[config.mk]
export PLATFORM = ihp-sg13g2
export DESIGN_NAME = sha256_block_sequencer
export DESIGN_NICKNAME = d
export VERILOG_FILES = /design/src/rtl/kdf_pkg.sv /design/src/rtl/sha_block_buf.sv /design/src/rtl/sha256_block_sequencer.sv
export SDC_FILE = /design/constraint.sdc
export NUM_CORES = 1
export LEC_CHECK = 0
export BUFFER_PORTS_ARGS = -buffer_cell sg13g2_buf_2
export CAP_MARGIN = 20
export CORE_MARGIN = 20
export CORE_UTILIZATION = 59
export CTS_CLUSTER_DIAMETER = 80
export DETAILED_ROUTE_END_ITERATION = 8
export GPL_ROUTABILITY_DRIVEN = 0
export GPL_TIMING_DRIVEN = 0
export HOLD_SLACK_MARGIN = 0.06
export PLACE_DENSITY = 0.82
export SYNTH_ARGS = -nofsm -noshare
export SYNTH_HDL_FRONTEND = slang
export SYNTH_SLANG_ARGS = --single-unit
[constraint.sdc]
create_clock -name clk -period 1.8 [get_ports clk]
set_input_delay 0 -clock clk [delete_from_list [all_inputs] [get_ports clk]]
set_output_delay 0 -clock clk [all_outputs]
set_load 0.1 [all_outputs]
[src/rtl/kdf_pkg.sv]
// Shared constants and state encoding for the KDF SHA-256 block sequencer.
package kdf_pkg;

  localparam int BLOCK_WORDS            = 16;
  localparam int DIGEST_WORDS           = 8;
  localparam int WORD_W                 = 32;
  localparam int DEFAULT_TIMEOUT_CYCLES = 100;

  typedef enum logic [2:0] {
    ST_IDLE,
    ST_LOAD,
    ST_START,
    ST_FEED,
    ST_WAIT,
    ST_READ,
    ST_DONE,
    ST_DRAIN
  } seq_state_e;

endpackage

[src/rtl/sha_block_buf.sv]
// 16x32 message block buffer: one synchronous write port, one asynchronous read port.
module sha_block_buf
  import kdf_pkg::*;
(
  input  logic                           clk,
  input  logic                           i_we,
  input  logic [$clog2(BLOCK_WORDS)-1:0] i_waddr,
  input  logic [WORD_W-1:0]              i_wdata,
  input  logic [$clog2(BLOCK_WORDS)-1:0] i_raddr,
  output logic [WORD_W-1:0]              o_rdata
);

  logic [WORD_W-1:0] r_mem [BLOCK_WORDS];

  // NOTE: no reset on the storage array; every entry is rewritten before it is
  // fed, and a reset in the middle of a block must leave the contents alone.
  always_ff @(posedge clk) begin
    if (i_we) r_mem[i_waddr] <= i_wdata;
  end

  assign o_rdata = r_mem[i_raddr];

endmodule

[src/rtl/sha256_block_sequencer.sv]
// Buffers one 512-bit block, runs the SHA-256 core's soc/feed/eoc/rd handshake
// and hands the 256-bit digest downstream over valid/ready.
module sha256_block_sequencer
  import kdf_pkg::*;
#(
  parameter int TIMEOUT_CYCLES = DEFAULT_TIMEOUT_CYCLES
) (
  input  logic         clk,
  input  logic         rst,
  input  logic         in_valid,
  output logic         in_ready,
  input  logic [31:0]  in_data,
  input  logic         in_last,
  output logic         dig_valid,
  input  logic         dig_ready,
  output logic [255:0] dig_data,
  output logic         busy,
  output logic         err,
  output logic         sha_soc,
  output logic [31:0]  sha_data_o,
  output logic         sha_data_oe,
  input  logic [31:0]  sha_data_i,
  output logic         sha_rd,
  input  logic         sha_eoc
);

  localparam int                TCNT_W     = (TIMEOUT_CYCLES > 1) ? $clog2(TIMEOUT_CYCLES) : 1;
  localparam logic [TCNT_W-1:0] TCNT_LAST  = TCNT_W'(TIMEOUT_CYCLES - 1);
  localparam logic [3:0]        WCNT_LAST  = 4'(BLOCK_WORDS - 1);
  localparam logic [2:0]        RCNT_LAST  = 3'(DIGEST_WORDS - 1);

  seq_state_e         r_state, w_state_nxt;
  logic [3:0]         r_wcnt, w_wcnt_nxt;
  logic [3:0]         r_fcnt, w_fcnt_nxt;
  logic [2:0]         r_rcnt, w_rcnt_nxt;
  logic [TCNT_W-1:0]  r_tcnt, w_tcnt_nxt;
  logic               w_err_nxt;
  logic               w_buf_we;
  logic               w_in_fire;
  logic [WORD_W-1:0]  w_buf_rdata;
  logic [7:0]         w_dig_lsb;

  logic               r_err, r_busy, r_sha_soc, r_sha_data_oe, r_sha_rd, r_dig_valid;
  logic [31:0]        r_sha_data_o;
  logic [255:0]       r_dig_data;

  // The read address is the FEED index of the coming cycle so the bus word
  // can be registered one edge ahead.
  sha_block_buf u_buf (
    .clk     (clk),
    .i_we    (w_buf_we),
    .i_waddr (r_wcnt),
    .i_wdata (in_data),
    .i_raddr (w_fcnt_nxt),
    .o_rdata (w_buf_rdata)
  );

  assign in_ready  = !rst && (r_state == ST_IDLE || r_state == ST_LOAD || r_state == ST_DRAIN);
  assign w_in_fire = in_valid && in_ready;
  // Digest word 0 (H0) lands in the top slice, word 7 in the bottom one.
  assign w_dig_lsb = {~r_rcnt, 5'b0};

  always_comb begin
    // NOTE: every signal gets its default first so no path through the case
    // can leave one unassigned and infer a latch.
    w_state_nxt = r_state;
    w_wcnt_nxt  = r_wcnt;
    w_fcnt_nxt  = r_fcnt;
    w_rcnt_nxt  = r_rcnt;
    w_tcnt_nxt  = r_tcnt;
    w_err_nxt   = 1'b0;
    w_buf_we    = 1'b0;
    case (r_state)
      ST_IDLE, ST_LOAD: begin
        if (w_in_fire) begin
          w_buf_we = 1'b1;
          if (r_wcnt == WCNT_LAST) begin
            w_state_nxt = in_last ? ST_START : ST_DRAIN;
            w_wcnt_nxt  = '0;
          end else if (in_last) begin
            w_state_nxt = ST_IDLE;
            w_err_nxt   = 1'b1;
            w_wcnt_nxt  = '0;
          end else begin
            w_state_nxt = ST_LOAD;
            w_wcnt_nxt  = r_wcnt + 4'd1;
          end
        end
      end
      ST_DRAIN: begin
        if (w_in_fire && in_last) begin
          w_state_nxt = ST_IDLE;
          w_err_nxt   = 1'b1;
        end
      end
      ST_START: begin
        w_state_nxt = ST_FEED;
        w_fcnt_nxt  = '0;
      end
      ST_FEED: begin
        if (r_fcnt == WCNT_LAST) begin
          w_state_nxt = ST_WAIT;
          w_fcnt_nxt  = '0;
          w_tcnt_nxt  = '0;
        end else begin
          w_fcnt_nxt  = r_fcnt + 4'd1;
        end
      end
      ST_WAIT: begin
        if (sha_eoc) begin
          w_state_nxt = ST_READ;
          w_tcnt_nxt  = '0;
          w_rcnt_nxt  = '0;
        end else if (r_tcnt == TCNT_LAST) begin
          w_state_nxt = ST_IDLE;
          w_err_nxt   = 1'b1;
          w_tcnt_nxt  = '0;
        end else begin
          w_tcnt_nxt  = r_tcnt + 1'b1;
        end
      end
      ST_READ: begin
        if (r_rcnt == RCNT_LAST) begin
          w_state_nxt = ST_DONE;
          w_rcnt_nxt  = '0;
        end else begin
          w_rcnt_nxt  = r_rcnt + 3'd1;
        end
      end
      ST_DONE: begin
        if (dig_ready) w_state_nxt = ST_IDLE;
      end
      default: w_state_nxt = ST_IDLE;
    endcase
  end

  // Outputs are registered from the next state so they line up with it.
  always_ff @(posedge clk) begin
    if (rst) begin
      r_state       <= ST_IDLE;
      r_wcnt        <= '0;
      r_fcnt        <= '0;
      r_rcnt        <= '0;
      r_tcnt        <= '0;
      r_err         <= 1'b0;
      r_busy        <= 1'b0;
      r_sha_soc     <= 1'b0;
      r_sha_data_oe <= 1'b0;
      r_sha_data_o  <= '0;
      r_sha_rd      <= 1'b0;
      r_dig_valid   <= 1'b0;
      r_dig_data    <= '0;
    end else begin
      // NOTE: non-blocking assignments so every register samples pre-edge values.
      r_state       <= w_state_nxt;
      r_wcnt        <= w_wcnt_nxt;
      r_fcnt        <= w_fcnt_nxt;
      r_rcnt        <= w_rcnt_nxt;
      r_tcnt        <= w_tcnt_nxt;
      r_err         <= w_err_nxt;
      r_busy        <= (w_state_nxt != ST_IDLE);
      r_sha_soc     <= (w_state_nxt == ST_START);
      r_sha_data_oe <= (w_state_nxt == ST_FEED);
      r_sha_data_o  <= (w_state_nxt == ST_FEED) ? w_buf_rdata : '0;
      r_sha_rd      <= (w_state_nxt == ST_READ);
      r_dig_valid   <= (w_state_nxt == ST_DONE);
      if (r_state == ST_READ) r_dig_data[w_dig_lsb +: WORD_W] <= sha_data_i;
    end
  end

  assign err         = r_err;
  assign busy        = r_busy;
  assign sha_soc     = r_sha_soc;
  assign sha_data_oe = r_sha_data_oe;
  assign sha_data_o  = r_sha_data_o;
  assign sha_rd      = r_sha_rd;
  assign dig_valid   = r_dig_valid;
  assign dig_data    = r_dig_data;

endmodule
==> results.md, run 1 <==
| Metric | Value |
|:---|:---|
| Outcome | complete, but fails checks |
| Violated checks | max-fanout violations |
| Highest-count cells in the layout ignoring fill and taps | 827 x tiehi, 825 x dfrbpq_1, 557 x nand2_1 |
| CTS tree | built |
| Number of setup violations in the final report | 0 |
| Class of the most critical setup path | register to register |
| Iteration-0 DRC count of the detailed router | 1849 |
| Capture point of the worst reg-to-reg path | dig_data[188] |
| Average via count per standard cell | 6.04 |
| Number of sinks driven by the clock tree | 827 |
| Instance count after placement with tap cells included | 4193 |
| Instance count of the mapped netlist | 2863 |
| Synthesized area per cell | 23.8 um^2 |
| Top fanout value on the critical path | 8 |
| Leading cell type in the layout, fill and taps excluded | tiehi |
| Non-Filler Cell Area, Final | 0.0861 mm^2 |
| Sequential fraction of design power | 59.7% |
| Post-Layout Cell Count | 4399 |
| Die boundary width | 380 um |
| I/O pin count | 365 |
| Cells on worst reg2reg path | 11 |
| Internal power | 36.6 mW |
| Final global-route overflow total | 0 |
| H-tree depth | 4 |
| Number of buffers inserted during clock tree synthesis | 122 |
| Power density over the cells | 499 mW/mm^2 |
| End point of the worst hold path | dig_data[83] |
| Total cell area at the placement stage | 0.0784 mm^2 |
| Proportion of power drawn by the clock network | 37.3% |
| Number of input and output port buffers inserted | 297 |
| Vertical extent of the die | 380 um |
| Crit path top cell by count | buf_4 |
| Sequential share of the synthesized area | 59.4% |
| Area enclosed by the die boundary | 0.144 mm^2 |
| Category of the worst setup path capture point | register |
| Final max-slew violation count | 0 |
| Proportion of total power due to net switching | 14.8% |
| Detailed Place HPWL | 118000 um |
| Pins over their fanout limit | 1 |
| Post-synthesis sequential element count | 827 |
| Count of different cell masters after synthesis | 38 |
| Netlist Area Pre-Place | 0.0682 mm^2 |
| Cells along the critical path | buf_8 -> buf_4 -> nand2b_1 -> buf_4 -> buf_1 -> nor4_1 -> buf_4 -> buf_2 -> buf_1 -> nand2_1 -> a21oi_1 |
| Upper clock frequency limit | 0.574 GHz |
| Area Overhead vs Synth | 26.3% |
| Setup Total Neg Slack | 0 ns |
| Ratio of cells with drive above 1 in the final layout | 16.2% |
| ANT cells | 0 |
| Register-to-Register Setup Slack | 0.06 ns |
| Global-route wire length before repair | 226000 um |
| Switch Pwr | 6.34 mW |
| Worst Path Arrival | 1.96 ns |
| Required time at the endpoint of the critical path | 2.02 ns |
| Total number of vias | 26600 |
| Maxcap violations | 0 |
| Count of yosys warnings during synthesis | 1 |
| Tapcells inserted | 0 |
| Hold Fails Final Rpt | 0 |
| Starting density of the core | 59.7% |
| Critical Path Slowest Stage Cell | buf_4 |
| Post-route clock skew | 0.00764 ns |
| Number of placement rows | 89 |
| Type of the most critical hold path | register to register |
| Launching element type of the critical path | register |
| WL/cell | 35.6 um |
| IR Drop Worst-Case VDD | 0.0106 V |
| Hold path depth | 2 |
| Fillcell total | 4367 |
| Worst hold path startpoint | dig_data[83] |
| Largest net degree at the start of global routing | 17 |
| Worst slew pin tran | 0.385 ns |
| Initial antenna violation count | 0 |
| Share of the clock period used by the worst path | 96.9% |
| Final core utilization | 75.3% |
| CORE AREA | 0.114 mm^2 |
| Largest stage delay on the critical path | 0.22 ns |
| Clock latency at the later pin of the worst-skew pair | 0.35 ns |
| Post-route minimum period | 1.74 ns |
| Part of the total power dissipated in combinational logic | 3.0% |
| Wire length reported by the detailed router | 157000 um |
| Global routing usage summed across all routing layers | 13.9% |
| Count of TritonRoute iterations in the first routing pass | 5 |
| Total Nets Final | 4461 |
| Cell at the root of the clock tree | buf_16 |
| Critical R2R Launch | r_state[1] |
| DRC viols | 0 |
| CTS Buffer Depth | 3 |
| Number of global-route vias before repair | 27100 |
| Post-route antenna net violation count | 0 |
| Clock-pin slew of the registers on the worst-case setup and hold paths | 0.02 ns |
| Leakage | 2460 nW |
| Rel. slew slack | 84.7% |
## flip-flops by register name, indices dropped and copies added (netlist names), 3 cells and up
name,count
r_rcnt,3
r_tcnt,7
sha_data_o,32
r_state,3
u_buf.r_mem,512
r_wcnt,4
dig_data,256
r_fcnt,4
## synthesized netlist by cell type (all sizes together)
cell	instances	area [um^2]
dfrbpq	827	40500
nor3	13	147
tiehi	1	7.26
a21oi	276	2500
buf	337	4740
mux4	128	4880
nor2	36	269
nand2b	14	132
nand4	6	65.3
and4	3	43.5
inv	7	38.1
nand3b	3	38.1
and2	8	72.6
nor4	2	32.7
or2	4	36.3
a22oi	67	727
xnor2	1	14.5
nor2b	8	76.2
nand3	13	118
or3	1	12.7
a21o	2	25.4
and3	6	76.2
mux2	513	9310
or4	2	29.0
a221oi	4	58.1
o21ai	13	118
nand2	568	4130
## routing by layer
| metal | global-route usage [%] | vias to the layer above | wire, um |
|---|---|---|---|
| Metal5 | 0 | - | 155 |
| Metal1 | - | 13000 | - |
| Metal3 | 21.9 | 891 | 68900 |
| Metal4 | 1.15 | 13 | 9200 |
| Metal2 | 33.7 | 12700 | 78600 |
## power by group through the flow
stage	clock network (mW)	logic, mW	registers [mW]
finish	16.0	1.29	25.7
global route	16.6	1.40	25.7
CTS	16.0	1.23	25.6
detailed placement	0	1.11	25.8
global placement	0	1.05	25.8
floorplan	0	0.852	25.8
## through the flow
step	hold slack, ns	power [mW]	worst slack (ns)
after global placement	0.281	26.9	0.110
after CTS	0.236	42.9	0.000364
after detailed placement	0.278	27.0	-0.830
final	0.295	43.0	0.0565
after global routing	0.246	43.7	-0.0339
after floorplan	0.190	26.6	0.476
## worst max-delay path by stage
stage | start | to | slack [ns]
CTS | r_state[1] | u_buf.r_mem[14][30] | 0.0004
finish | r_state[1] | dig_data[188] | 0.06
floorplan | r_state[2] | sha_data_o[0] | 0.48
detailed placement | r_state[2] | sha_data_o[30] | -0.83
global route | r_state[1] | dig_data[167] | -0.03
global placement | r_state[2] | sha_data_o[3] | 0.11
## worst max-delay path, delay by kind of cell (launching register included)
| kind | cells | cell delay, ns |
|---|---|---|
| flip-flops | 1 | 0.19 |
| buffers and inverters | 7 | 0.91 |
| AND/OR/NAND/NOR | 3 | 0.42 |
| AO/OA/AOI/OAI | 1 | 0.09 |
## cells by family after synthesis
| family | synth area share [%] |
|---|---|
| other | 0.0106 |
| and+or+nand+nor | 7.74 |
| DFF | 59.4 |
| muxes | 20.8 |
| buffers and inverters | 7.00 |
| AOI/OAI and AO/OA | 5.03 |
| xor gates and xnor gates | 0.0213 |
## repair_timing
action | in CTS | in global routing
cloned | 0 | 0
resized for setup | 93 | 48
pin swaps | 4 | 11
setup endpoints to repair | 266 | 270
hold buffers | 71 | 0
setup buffers | 0 | 6
endpoints found under the hold margin | 525 | 0
## layout make-up
class                      count  area [um^2]  share of cell area, %
clock inverter                 1         7.26                0.00843
inverter                       7         38.1                 0.0442
clock buffer                 131         5940                   6.90
sequential                   827        40500                   47.0
timing repair buffer         581         5960                   6.92
multi-input combinational   1691        23000                   26.7
tie                          827         6000                   6.97
buffer                       334         4710                   5.47
(Power assumes the default switching activity.)
==> run 2, diff against run 1 <==
==> constraint.sdc (replaced) <==
create_clock -name clk -period 1.7 [get_ports clk]
set_input_delay 0.425 -clock clk [delete_from_list [all_inputs] [get_ports clk]]
set_output_delay 0.425 -clock clk [all_outputs]
set_load 0.1 [all_outputs]
==> results.md, run 2 (synthesis results as in run 1) <==
| Metric | Value | Change |
|:---|:---|:---|
| Switch Pwr | 6.67 mW | +5.2% |
| ANT cells | 0 | unchanged |
| Crit path top cell by count | buf_16 |  |
| Critical path buffer and inverter count | 9 | +2 |
| Largest net degree at the start of global routing | 17 | unchanged |
| Pre-CTS setup slack | -1.01 ns | -0.183 ns |
| Cells on worst reg2reg path | 15 | +4 |
| Capture point of the critical path | sha_data_o[14] |  |
| Proportion of power drawn by the clock network | 37.1% | -0.2 points |
| Worst slew pin tran | 0.360 ns | -0.0241 ns |
| Post-route antenna net violation count | 0 | unchanged |
| Total number of vias | 26600 | +0.18% |
| Upper clock frequency limit | 0.585 GHz | +2.0% |
| Ratio of cells with drive above 1 in the final layout | 17.8% | +1.6 points |
| H-tree depth | 4 | unchanged |
| Capture point of the worst reg-to-reg path | sha_data_o[14] |  |
| Category of the worst setup path capture point | register |  |
| Register containing the most flip-flops in the final layout | u_buf.r_mem |  |
| Global routing usage summed across all routing layers | 13.6% | -0.30 points |
| Pins over their fanout limit | 1 | unchanged |
| Highest-count cells in the layout ignoring fill and taps | 827 x tiehi, 824 x dfrbpq_1, 549 x nand2_1 |  |
| Iteration-0 DRC count of the detailed router | 1808 | -2.2% |
| Fillcell total | 4275 | -2.1% |
| Proportion of total power due to net switching | 14.8% | about the same |
| Maxcap violations | 0 | unchanged |
| Final max-slew violation count | 0 | unchanged |
| Die boundary width | 380 um | unchanged |
| Sequential fraction of design power | 60.1% | +0.4 points |
| Total Nets Final | 4442 | -0.43% |
| Global-route wire length before repair | 221000 um | -2.0% |
| Detailed Place HPWL | 118000 um | about the same |
| Flip-flop count of the largest register after layout | 512 | unchanged |
| Largest stage delay on the critical path | 0.19 ns | -0.03 ns |
| Total number of cells along the worst setup path | 15 | +4 |
| Launching element type of the critical path | register |  |
| Clock-pin slew of the registers on the worst-case setup and hold paths | 0.02 ns | about the same |
| Part of the total power dissipated in combinational logic | 2.8% | -0.2 points |
| Violated checks | max-fanout violations, negative setup slack |  |
| Initial antenna violation count | 0 | unchanged |
| Worst-case setup margin in the final layout | -0.00907 ns | -0.0656 ns |
| Post-route minimum period | 1.71 ns | -0.0344 ns |
| Rel. slew slack | 85.6% | +0.96 points |
| Wire length reported by the detailed router | 156000 um | -0.70% |
| CORE AREA | 0.114 mm^2 | unchanged |
| Final global-route overflow total | 0 | unchanged |
| IR Drop Worst-Case VDD | 0.0116 V | +9.3% |
| Total power draw | 45.2 mW | +5.2% |
| Number of sinks driven by the clock tree | 827 | unchanged |
| Critical R2R Launch | r_state[1] |  |
| Launching instance or port of the critical path | r_state[1] |  |
| Outcome | complete, but fails checks |  |
| Total cell area at the placement stage | 0.0784 mm^2 | about the same |
| Register-to-Register Setup Slack | -0.009 ns | -0.07 ns |
| Setup Total Neg Slack | -0.00907 ns | -0.00907 ns |
| DRC viols | 0 | unchanged |
| CTS Buffer Depth | 3 | unchanged |
| Number of buffers inserted during clock tree synthesis | 121 | -0.82% |
| Clock latency at the later pin of the worst-skew pair | 0.36 ns | about the same |
| Type of the most critical hold path | register to register |  |
| CTS tree | built |  |
| Average via count per standard cell | 6.07 | +0.60% |
| Worst Path Arrival | 1.93 ns | -0.03 ns |
| Vertical extent of the die | 380 um | unchanged |
| Cell at the root of the clock tree | buf_16 |  |
| I/O pin count | 365 | unchanged |
| Critical Path Slowest Stage Cell | dfrbpq_2 |  |
| Unrepaired setup endpoints after global routing | yes |  |
| Cells along the critical path | buf_8 -> buf_8 -> nand2b_2 -> buf_1 -> a21oi_1 -> mux2_2 -> buf_16 -> buf_16 -> buf_1 -> buf_8 -> buf_16 -> buf_16 -> mux4_1 -> a22oi_1 -> nand2_2 |  |
| Leakage | 2480 nW | +0.84% |
| Leading cell type in the layout, fill and taps excluded | tiehi |  |
| Number of input and output port buffers inserted | 297 | unchanged |
| Tapcells inserted | 0 | unchanged |
| WL/cell | 35.5 um | -0.29% |
| Count of TritonRoute iterations in the first routing pass | 6 | +1 |
| Number of global-route vias before repair | 27000 | -0.52% |
| Top fanout value on the critical path | 8 | unchanged |
| Non-Filler Cell Area, Final | 0.0862 mm^2 | about the same |
| Power density over the cells | 525 mW/mm^2 | +5.2% |
| Hold Fails Final Rpt | 0 | unchanged |
| Area Overhead vs Synth | 26.3% | about the same |
| Class of the most critical setup path | register to register |  |
| Starting density of the core | 59.7% | unchanged |
| Dominant delay contributor by cell family on the critical path | buffers and inverters |  |
| Number of setup violations in the final report | 1 | +1 |
| Share of the clock period used by the worst path | 101% | +3.7 points |
| Internal power | 38.5 mW | +5.2% |
| Number of placement rows | 89 | unchanged |
| Post-route clock skew | 0.0262 ns | +0.0185 ns |
| Required time at the endpoint of the critical path | 1.92 ns | -0.10 ns |
| Area enclosed by the die boundary | 0.144 mm^2 | unchanged |
run 2: cell types whose count changed in the layout (fill, tap and decap cells not counted), sizes merged:
cell | previous run | this run
inv | 8 | 10
dlygate4sd3 | 71 | 0
buf | 975 | 1026
run 2: worst reg2reg max path: stages, from the launching register on:
cell      delay, ns
dfrbpq_2       0.19
buf_8          0.07
buf_8          0.07
nand2b_2       0.09
buf_1          0.09
a21oi_1        0.06
mux2_2         0.15
buf_16         0.09
buf_16         0.08
buf_1          0.11
buf_8          0.09
buf_16         0.07
buf_16         0.08
mux4_1         0.13
a22oi_1        0.11
nand2_2        0.11
run 2: cell type report:
cell class / count / area, um^2 / area share [%]
buffer: 332 / 4680 / 5.43
inverter: 7 / 38.1 / 0.0442
sequential: 827 / 40500 / 47.0
timing repair buffer: 565 / 6050 / 7.02
clock buffer: 129 / 5850 / 6.79
multi-input combinational: 1691 / 23000 / 26.7
tie: 827 / 6000 / 6.97
clock inverter: 3 / 20.0 / 0.0232
run 2: power by group through the flow:
stage	Combinational [mW]	Sequential [mW]	Clock, mW
2_1_floorplan	0.902	27.3	0
3_3_place_gp	1.11	27.4	0
3_5_place_dp	1.19	27.4	0
4_1_cts	1.22	27.2	16.7
5_1_grt	1.39	27.2	17.4
6_report	1.28	27.2	16.7
run 2: how the worst min path moves through the flow:
stage | startpoint | endpoint | slack (ns) | depth (start not counted)
2_1_floorplan | r_tcnt[6] | r_tcnt[6] | 0.28 | 2
3_3_place_gp | dig_data[181] | dig_data[181] | 0.29 | 2
3_5_place_dp | dig_data[219] | dig_data[219] | 0.29 | 2
4_1_cts | in_data[25] | u_buf.r_mem[4][25] | 0.27 | 2
5_1_grt | in_data[16] | u_buf.r_mem[12][16] | 0.23 | 2
6_report | dig_data[178] | dig_data[178] | 0.29 | 2
run 2: what timing repair did:
action | CTS | global route
setup endpoints to repair | 457 | 350
setup buffers | 32 | 37
gates resized for setup | 136 | 115
pin swaps | 10 | 31
hold buffers | 0 | 0
run 2: per-layer routing:
layer	wire, um	track usage (%)	share of wire [%]
Metal2	78300	32.9	50
Metal3	67700	21.4	43
Metal5	77	0	0.049
Metal4	9690	1.31	6.2
run 2: stage by stage:
| stage | cells | hold WS [ns] | util, % |
|---|---|---|---|
| 3_3_place_gp | 3986 | 0.285 | 67.3 |
| 6_report | 4381 | 0.292 | 75.4 |
| 5_1_grt | 4381 | 0.230 | 75.4 |
| 3_5_place_dp | 4193 | 0.287 | 68.6 |
| 2_1_floorplan | 3689 | 0.281 | - |
| 4_1_cts | 4355 | 0.273 | 74.5 |
